**config.mk**
```make
export PLATFORM = ihp-sg13g2
export DESIGN_NAME = dec_ram_writer
export DESIGN_NICKNAME = d
export VERILOG_FILES = /design/src/rtl/dec_ram_writer.sv
export SDC_FILE = /design/constraint.sdc
export NUM_CORES = 1
export LEC_CHECK = 0
export BUFFER_PORTS_ARGS = -buffer_cell sg13g2_buf_2
export CORE_MARGIN = 20
export CORE_UTILIZATION = 50
export CTS_BUF_LIST = sg13g2_buf_16
export DETAILED_ROUTE_END_ITERATION = 16
export GPL_ROUTABILITY_DRIVEN = 0
export PLACE_DENSITY = 0.83
export SYNTH_ARGS = -nofsm -noshare
export SYNTH_HDL_FRONTEND = slang
export SYNTH_SLANG_ARGS = --single-unit
```
**constraint.sdc**
```tcl
create_clock -name clk -period 1.84 [get_ports clk]
set_input_delay 0.092 -clock clk [delete_from_list [all_inputs] [get_ports clk]]
set_output_delay 0.092 -clock clk [all_outputs]
set_load 0.1 [all_outputs]
```
**src/rtl/dec_ram_writer.sv**
```systemverilog
// Writes a latched message into an external byte RAM and then reads every byte back.
// The written bytes are checked against a lowercase-and-space alphabet, and the read-back data against the message.
module dec_ram_writer #(
    parameter int MSG_LEN = 32,
    parameter int ADDR_W  = 5
) (
    input  logic              clk,
    input  logic              reset_n,
    input  logic              start,
    input  logic [7:0]        msg_in [MSG_LEN],
    input  logic [7:0]        ram_q,
    output logic [ADDR_W-1:0] ram_address,
    output logic [7:0]        ram_data,
    output logic              ram_wren,
    output logic              busy,
    output logic              done,
    output logic              invalid,
    output logic              mismatch
);

    typedef enum logic [2:0] {IDLE, WRITE, VERIFY, CHECK, DONE} state_t;

    localparam logic [ADDR_W:0] LAST_IDX = (ADDR_W+1)'(MSG_LEN - 1);

    state_t            state_q, state_d;
    logic [ADDR_W:0]   idx_q, idx_d;
    logic [7:0]        msg_q [MSG_LEN];
    logic              load_msg;
    logic [7:0]        ram_data_q, ram_data_d;
    logic              ram_wren_q, ram_wren_d;
    logic              invalid_q, invalid_d;
    logic              mismatch_q, mismatch_d;

    logic [ADDR_W-1:0] cur_addr, nxt_addr, prev_addr;

    function automatic logic byte_ok(input logic [7:0] b);
        return ((b >= 8'd97) && (b <= 8'd122)) || (b == 8'd32);
    endfunction

    // The index doubles as the presented RAM address, so the address output is a register.
    assign cur_addr  = idx_q[ADDR_W-1:0];
    assign nxt_addr  = cur_addr + 1'b1;
    assign prev_addr = cur_addr - 1'b1;

    always_comb begin
        state_d    = state_q;
        idx_d      = idx_q;
        ram_data_d = ram_data_q;
        ram_wren_d = 1'b0;
        invalid_d  = invalid_q;
        mismatch_d = mismatch_q;
        load_msg   = 1'b0;
        case (state_q)
            IDLE: begin
                if (start) begin
                    load_msg   = 1'b1;
                    invalid_d  = 1'b0;
                    mismatch_d = 1'b0;
                    idx_d      = '0;
                    ram_wren_d = 1'b1;
                    ram_data_d = msg_in[0];
                    state_d    = WRITE;
                end
            end
            WRITE: begin
                if (!byte_ok(ram_data_q)) begin
                    invalid_d = 1'b1;
                end
                if (idx_q == LAST_IDX) begin
                    idx_d   = '0;
                    state_d = VERIFY;
                end else begin
                    idx_d      = idx_q + 1'b1;
                    ram_wren_d = 1'b1;
                    ram_data_d = msg_q[nxt_addr];
                end
            end
            VERIFY: begin
                // ram_q now holds the byte for the address presented last cycle.
                if ((idx_q != '0) && (ram_q != msg_q[prev_addr])) begin
                    mismatch_d = 1'b1;
                end
                if (idx_q == LAST_IDX) begin
                    state_d = CHECK;
                end else begin
                    idx_d = idx_q + 1'b1;
                end
            end
            CHECK: begin
                if (ram_q != msg_q[cur_addr]) begin
                    mismatch_d = 1'b1;
                end
                state_d = DONE;
            end
            DONE: begin
                idx_d   = '0;
                state_d = IDLE;
            end
            default: begin
                state_d = IDLE;
                idx_d   = '0;
            end
        endcase
    end

    always_ff @(posedge clk) begin
        if (!reset_n) begin
            state_q    <= IDLE;
            idx_q      <= '0;
            ram_data_q <= '0;
            ram_wren_q <= 1'b0;
            invalid_q  <= 1'b0;
            mismatch_q <= 1'b0;
        end else begin
            state_q    <= state_d;
            idx_q      <= idx_d;
            ram_data_q <= ram_data_d;
            ram_wren_q <= ram_wren_d;
            invalid_q  <= invalid_d;
            mismatch_q <= mismatch_d;
        end
    end

    always_ff @(posedge clk) begin
        if (load_msg) begin
            msg_q <= msg_in;
        end
    end

    assign ram_address = cur_addr;
    assign ram_data    = ram_data_q;
    assign ram_wren    = ram_wren_q;
    assign busy        = (state_q != IDLE);
    assign done        = (state_q == DONE);
    assign invalid     = invalid_q;
    assign mismatch    = mismatch_q;

endmodule
```
==> summary.md, run 1 <==
| Metric | Value |
|---|---|
| Number of global-route vias before repair | `17100` |
| Critical path's slowest cell | `sg13g2_dfrbpq_1` |
| Count of nets after finishing | `2885` |
| Slowest stage delay, CP | `0.20 ns` |
| Post-Synthesis Mean Instance Area | `20.8 sq um` |
| Leakage power | `1.67 uW` |
| DRC violation count after routing | `0` |
| Final design instance area without fill | `0.0461 sq mm` |
| Maximum capacitance violations | `0` |
| Combined area of all synthesized cells | `0.0332 sq mm` |
| Yosys synthesis warning count | `1` |
| CP Buf/Inv Count | `5` |
| CTS Buf Count | `44` |
| Iteration-0 DRC Markers | `1664` |
| Die Outline Area | `0.0885 sq mm` |
| Starting Density | `50.9%` |
| Wire length of the first global-routing pass | `144000 um` |
| Gate count after technology mapping | `1593` |
| Number of top-level pins | `285` |
| Cell at the root of the clock tree | `sg13g2_buf_16` |
| Share of synthesized area occupied by flip-flops and latches | `40.8%` |
| Crit-path cells | `buf_2 > buf_8 > buf_8 > buf_1 > buf_2 > mux2_1 > o21ai_1 > o21ai_1 > a21oi_1 > a22oi_1 > xnor2_1 > and4_1 > o21ai_1` |
| Slew of the pin with the lowest slew margin | `0.345 ns` |
| Fraction of power spent switching nets | `21.8%` |
| Worst voltage drop across the vdd grid | `8340 uV` |
| Cell occurring most often along the worst timing path | `sg13g2_o21ai_1` |
| Number of sinks handled by clock tree synthesis | `276` |
| Most common cell after layout, fill and taps aside | `sg13g2_buf_2` |
| Total GRT Usage | `14.4%` |
| Core Rows | `67` |
| Number of antenna violations at the first check in global routing | `0` |
| Commonest non-fill, non-tap cells in the layout | `359 x sg13g2_buf_2, 326 x sg13g2_mux2_1, 276 x sg13g2_tiehi, 273 x sg13g2_dfrbpq_1, 228 x sg13g2_dlygate4sd3_1` |
| Core area | `0.0652 sq mm` |
| Total number of tap cells | `0` |
| Routed Antenna Nets | `0` |
| Unique cell type count in the Yosys netlist | `35` |
| Largest driver fanout on the critical path | `7` |
| GRT overflow | `0` |
| CTS tree | `built` |
| Proportion of power drawn by flip-flops and latches | `51.4%` |
| Timing-limited maximum frequency | `487 MHz` |
| Via-to-Cell Ratio | `6.93` |
| Violated checks | `setup timing` |
| Kind of launch point of the worst setup path | `flop` |
| Crit Path Class | `reg -> reg` |
| Number of iterations in the first detailed-routing pass | `5` |
| Routed WL | `104000 um` |
| Die Wd | `298 um` |
| Max-fanout violation count | `0` |
| Later-pin clock latency in the skew report | `0.28 ns` |
| Data arrival time of the critical path | `2.20 ns` |
| Setup WS post-layout | `-0.214 ns` |
| Final number of setup-violating endpoints | `6` |
| Post-synthesis register bit count | `276` |
| Number of input and output port buffers inserted | `284` |
| Number of vias in the routed layout | `18200` |
| Clock Power Share | `30.7%` |
| Pin count of the biggest net entering global routing | `9` |
| Antenna diode count | `0` |
| Max-slew violations | `0` |
| Crit share post-route | `112%` |
| Power density relative to cell area | `414 mW/mm^2` |
| Worst-case headroom to the max-slew limit | `86.2%` |
| Largest buffer count on any clock path | `3` |
| Cell family with most CP delay | `buffers and inverters` |
| Clk pin slew, worst setup/hold paths | `0.03 ns` |
| Final Hold Violating Endpoints | `0` |
| Die span in y | `298 um` |
| Net Sw Power | `4170 uW` |
| Result of the run | `finished with violations` |
| Half-perimeter wire length of the detailed placement result | `75600 um` |
| Final setup skew | `0.0166 ns` |
| Class of the tightest hold or removal check | `in -> reg` |
| RSZ-0062 raised after global routing | `true` |
| Maximum level of the CTS H-tree | `3` |
| Area delta synth->final | `38.9%` |
| Cell internal pwr | `14900 uW` |
| Minimum period implied by the final worst setup slack | `2.05 ns` |
| Share of layout cells above drive strength 1 | `20.3%` |
| Portion of total power attributed to combinational logic | `17.9%` |
| Kind of end point of the critical path | `flop` |
| Post-placement cell area | `0.0395 sq mm` |
| Data required time at the worst endpoint | `1.99 ns` |
| Routed wire per std cell | `39.5 um` |
| Post-route core utilization | `70.7%` |
| Dominant register cell in the synthesized netlist | `sg13g2_dfrbpq_1` |
[worst min-delay path, stage by stage]
cell and delay (ns):
sg13g2_buf_2 0.07, sg13g2_nand2_1 0.04, sg13g2_o21ai_1 0.05
[synthesized netlist by cell type, types with 20 or more instances]
cell type        count  area share [%]
sg13g2_buf_2        43             1.2
sg13g2_inv_1        25            0.41
sg13g2_a21oi_1      76             2.1
sg13g2_nor3_1       31            0.85
sg13g2_mux4_1      147              17
sg13g2_nor2b_1      28            0.77
sg13g2_nand2_1      66             1.4
sg13g2_a22oi_1      28            0.92
sg13g2_nor2_1       68             1.5
sg13g2_mux2_1      330              18
sg13g2_a221oi_1     22            0.96
sg13g2_buf_1        94             2.1
sg13g2_a21o_1       20            0.77
sg13g2_dfrbpq_1    276              41
sg13g2_buf_4        30             1.3
sg13g2_o21ai_1     115             3.1
sg13g2_nand2b_1     38             1.0
sg13g2_nand3_1      38             1.0
[layout make-up]
cell class | instances | area [sq um]
fillers | 2546 | 19100
tie cells | 276 | 2000
repair buffers | 888 | 10400
clock inverters | 1 | 10.9
clock buffers | 49 | 2220
multi-input cells | 1105 | 17700
inverters | 27 | 152
flip-flops and latches | 276 | 13500
[cell families (layout without fill, tap and decap cells)]
family	after synthesis	count (layout)	share of synthesized area [%]
multiplexers	477	477	34.9
AND/OR/NAND/NOR	347	347	9.31
flip-flops	276	276	40.8
AO/OA/AOI/OAI	261	261	7.87
buffers and inverters	211	965	6.21
XOR/XNOR	20	20	0.875
other	1	276	0.0219
[per-layer routing]
layer	wire length, um	GRT usage (%)
Metal4	12700	2.58
Metal5	515	0
Metal3	39800	20.0
Metal2	50500	37.2
[power by group through the flow]
stage | clock network, uW | logic (uW) | registers [uW]
final | 5870 | 3410 | 9810
after global routing | 6070 | 3580 | 9870
after CTS | 5820 | 3190 | 9770
after detailed placement | 0 | 2890 | 9810
after global placement | 0 | 2810 | 9760
after floorplan | 0 | 2060 | 9450
[path summary, 6_finish.rpt]
kind	slack, ns	cells after the start	to	start
setup / recovery	-0.21	13	mismatch$_SDFFE_PN0P_	idx_q[3]$_SDFFE_PN0P_
hold / removal	0.03	3	msg_q[6]$_DFFE_PP_	msg_in[6]
setup reg to reg	-0.21	13	mismatch$_SDFFE_PN0P_	idx_q[3]$_SDFFE_PN0P_
hold reg to reg	0.31	2	idx_q[5]$_SDFFE_PN0P_	idx_q[5]$_SDFFE_PN0P_
[repair_timing]
| action | in CTS | in global routing |
|---|---|---|
| endpoints found under the setup margin | 39 | 65 |
| setup buffers | 3 | 16 |
| gates resized for setup | 18 | 65 |
| hold buffers | 199 | 29 |
| pin swaps | 12 | 35 |
| hold endpoints to repair | 200 | 29 |
[stage by stage]
step                      total power [uW]  std cells  setup WS [ns]  hold WS, ns  setup TNS (ns)
after detailed placement             12700       2325         -0.156        0.269           -2.23
final                                19100       2622         -0.214       0.0317          -0.404
after CTS                            18800       2577         -0.111     0.000298           -2.36
after floorplan                      11500       1868         0.0960        0.188               0
after global routing                 19500       2622         -0.282     0.000583          -0.840
after global placement               12600       2322         -0.110        0.267          -0.260
[state kept, by name, indices dropped and copies added, names as in the netlist]
name and flops:
ram_data 8, ram_wren 1, invalid 1, msg_q 256, mismatch 1, state_q 3
idx_q 6
Power figures use the tool's default switching activity.
==> inputs of run 2 (changes only) <==
SKIP_CTS_REPAIR_TIMING = 1   (was not set)
==> run 2 against run 1 <==
- the run still ends with setup timing unresolved
- first-iteration DRC count is essentially flat
- non-clock buffer count shrank 23
- total power shrank 0.15%
- critical path depth is the same
- combinational power is essentially flat
- sequential cell count is the same
- clock power is essentially flat
- critical endpoint unchanged
==> summary.md, run 2 (synthesis gave the netlist of run 1 again) <==
| Metric | Value |
|---|---|
| Fraction of power spent switching nets | `21.9% (was 21.8%)` |
| Number of cells on the worst hold path | `2 (was 3)` |
| Max-fanout violation count | `0 (unchanged)` |
| Maximum level of the CTS H-tree | `3 (unchanged)` |
| Net Sw Power | `4170 uW (about the same)` |
| Half-perimeter wire length of the detailed placement result | `75600 um (unchanged)` |
| Commonest non-fill, non-tap cells in the layout | `357 x sg13g2_buf_2, 326 x sg13g2_mux2_1, 276 x sg13g2_tiehi, 273 x sg13g2_dfrbpq_1, 216 x sg13g2_dlygate4sd3_1 (was 359 x sg13g2_buf_2, 326 x sg13g2_mux2_1, 276 x sg13g2_tiehi, 273 x sg13g2_dfrbpq_1, 228 x sg13g2_dlygate4sd3_1)` |
| Footprint of the flip-flops and latches | `0.0135 sq mm (unchanged)` |
| Number of iterations in the first detailed-routing pass | `5 (unchanged)` |
| Number of flip-flops under the largest register name | `256 (unchanged)` |
| Cell internal pwr | `14900 uW (about the same)` |
| Via-to-Cell Ratio | `6.93 (about the same)` |
| Number of sinks handled by clock tree synthesis | `276 (unchanged)` |
| Highest signal layer in the routed design | `Metal5 (unchanged)` |
| Portion of total power attributed to combinational logic | `17.7% (was 17.9%)` |
| Cell at the root of the clock tree | `sg13g2_buf_16 (unchanged)` |
| Pin count of the biggest net entering global routing | `9 (unchanged)` |
| Proportion of power drawn by flip-flops and latches | `51.4% (about the same)` |
| Setup WS post-layout | `-0.280 ns (was -0.214 ns)` |
| Total number of tap cells | `0 (unchanged)` |
| Routed Antenna Nets | `0 (unchanged)` |
| Critical path startpoint | `idx_q[3]$_SDFFE_PN0P_ (unchanged)` |
| Routed WL | `102000 um (was 104000 um)` |
| Antenna diode count | `0 (unchanged)` |
| Final design instance area without fill | `0.0456 sq mm (was 0.0461 sq mm)` |
| Area of the multi-input gates | `0.0177 sq mm (about the same)` |
| Filler-free cell count of the finished design | `2599 (was 2622)` |
| Result of the run | `finished with violations (unchanged)` |
| Worst voltage drop across the vdd grid | `6110 uV (was 8340 uV)` |
| Reg-to-Reg End | `mismatch$_SDFFE_PN0P_ (unchanged)` |
| GRT overflow | `0 (unchanged)` |
| Data required time at the worst endpoint | `1.97 ns (was 1.99 ns)` |
| Wire length on Metal2 | `50500 um (about the same)` |
| Power density relative to cell area | `418 mW/mm^2 (was 414 mW/mm^2)` |
| Endpoint with the worst hold slack | `msg_q[124]$_DFFE_PP_ (was msg_q[6]$_DFFE_PP_)` |
| Slew of the pin with the lowest slew margin | `0.356 ns (was 0.345 ns)` |
| Number of top-level pins | `285 (unchanged)` |
| Final setup skew | `0.0174 ns (was 0.0166 ns)` |
| DRC violation count after routing | `0 (unchanged)` |
| Routed wire per std cell | `39.4 um (was 39.5 um)` |
| Max-slew violations | `0 (unchanged)` |
| Timing-limited maximum frequency | `472 MHz (was 487 MHz)` |
| Kind of launch point of the worst setup path | `flop (unchanged)` |
| Logic depth of the worst register-to-register path | `13 (unchanged)` |
| Core area | `0.0652 sq mm (unchanged)` |
| CTS Buf Count | `44 (unchanged)` |
| Die Outline Area | `0.0885 sq mm (unchanged)` |
| Later-pin clock latency in the skew report | `0.28 ns (about the same)` |
| Overall power of the completed layout | `19100 uW (about the same)` |
| Count of nets after finishing | `2862 (was 2885)` |
| Core Rows | `67 (unchanged)` |
| Largest driver fanout on the critical path | `7 (unchanged)` |
| Crit Reg-Reg Startpoint | `idx_q[3]$_SDFFE_PN0P_ (unchanged)` |
| Number of input and output port buffers inserted | `284 (unchanged)` |
| Post-placement cell area | `0.0395 sq mm (unchanged)` |
| Most flop-heavy register | `msg_q (unchanged)` |
| Die span in y | `298 um (unchanged)` |
| Minimum period implied by the final worst setup slack | `2.12 ns (was 2.05 ns)` |
| Routed length on Metal4 | `12000 um (was 12700 um)` |
| Number of antenna violations at the first check in global routing | `0 (unchanged)` |
| Crit Path Class | `reg -> reg (unchanged)` |
| Largest buffer count on any clock path | `3 (unchanged)` |
| CTS tree | `built (unchanged)` |
| Placed Cells incl. Taps | `2325 (unchanged)` |
| Clk pin slew, worst setup/hold paths | `0.03 ns (about the same)` |
| Violated checks | `setup timing (unchanged)` |
| Crit share post-route | `115% (was 112%)` |
| Iteration-0 DRC Markers | `1665 (was 1664)` |
| Final number of setup-violating endpoints | `5 (was 6)` |
| Class of the tightest hold or removal check | `in -> reg (unchanged)` |
| Total GRT Usage | `13.3% (was 14.4%)` |
| RSZ-0062 raised after global routing | `true (unchanged)` |
| Leakage power | `1.68 uW (was 1.67 uW)` |
| Data arrival time of the critical path | `2.26 ns (was 2.20 ns)` |
| Worst setup slack for register-to-register paths | `-0.28 ns (was -0.21 ns)` |
| Length of routed Metal3 wiring | `39600 um (was 39800 um)` |
| Starting Density | `50.9% (unchanged)` |
| Share of layout cells above drive strength 1 | `19.7% (was 20.3%)` |
| Area delta synth->final | `37.5% (was 38.9%)` |
| Kind of end point of the critical path | `flop (unchanged)` |
| Fillers | `2590 (was 2546)` |
| Maximum capacitance violations | `0 (unchanged)` |
| Final Hold Violating Endpoints | `0 (unchanged)` |
| Most common cell after layout, fill and taps aside | `sg13g2_buf_2 (unchanged)` |
| Clock Power Share | `30.9% (was 30.7%)` |
| Worst-case headroom to the max-slew limit | `85.8% (was 86.2%)` |
| Wire length of the first global-routing pass | `133000 um (was 144000 um)` |
| Number of global-route vias before repair | `16000 (was 17100)` |
| Die Wd | `298 um (unchanged)` |
| Startpoint of the lowest-slack hold path | `msg_in[124] (was msg_in[6])` |
| Number of vias in the routed layout | `18000 (was 18200)` |
[run 2: cell types whose count changed in the layout (fill, tap and decap cells not counted), sizes merged]
cell,previous run,this run
dlygate4sd3,228,216
buf,709,698
[run 2: worst max-delay path by stage]
stage                                  to  cells past startpoint
CTS                 mismatch$_SDFFE_PN0P_                     12
global route        mismatch$_SDFFE_PN0P_                     13
detailed placement  mismatch$_SDFFE_PN0P_                     12
finish              mismatch$_SDFFE_PN0P_                     13
global placement    mismatch$_SDFFE_PN0P_                     11
floorplan           mismatch$_SDFFE_PN0P_                     13
[run 2: stage by stage]
step / setup TNS (ns) / setup WS, ns / hold slack, ns / util (%)
6_report: -0.404 / -0.280 / 0.0246 / 70.0
5_1_grt: -0.731 / -0.309 / -0.00194 / 70.0
4_1_cts: -3.01 / -0.232 / -0.0825 / 64.1
3_5_place_dp: -2.23 / -0.156 / 0.269 / 60.7
3_3_place_gp: -0.260 / -0.110 / 0.267 / 60.7
2_1_floorplan: 0 / 0.0960 / 0.188 / -
[run 2: cell type report]
type                       count  share of cell area, %
clock buffer                  49                   4.87
clock inverter                 1                 0.0239
inverter                      27                  0.330
multi-input combinational   1105                   38.7
sequential                   276                   29.7
tie                          276                   4.39
timing repair buffer         865                   22.0
[run 2: power groups by stage]
stage | sequential (uW) | combinational [uW] | clock [uW]
after floorplan | 9450 | 2060 | 0
final | 9800 | 3380 | 5880
after CTS | 9770 | 2910 | 5820
after detailed placement | 9810 | 2890 | 0
after global placement | 9760 | 2810 | 0
after global routing | 9860 | 3540 | 6080
[run 2: layer usage]
metal / GRT usage, % / up-vias
Metal1: - / 8051
Metal2: 33.6 / 8439
Metal3: 19.4 / 1446
Metal4: 1.89 / 66
Metal5: 0 / -
[run 2: worst max-delay path: stages, from the launching register on]
cell             delay, ns
sg13g2_dfrbpq_1       0.21
sg13g2_buf_2          0.15
sg13g2_buf_8          0.11
sg13g2_buf_8          0.08
sg13g2_buf_1          0.16
sg13g2_buf_1          0.17
sg13g2_mux2_1         0.20
sg13g2_o21ai_1        0.13
sg13g2_o21ai_1        0.11
sg13g2_a21oi_1        0.08
sg13g2_a22oi_1        0.10
sg13g2_xnor2_1        0.16
sg13g2_and4_1         0.22
sg13g2_o21ai_1        0.11
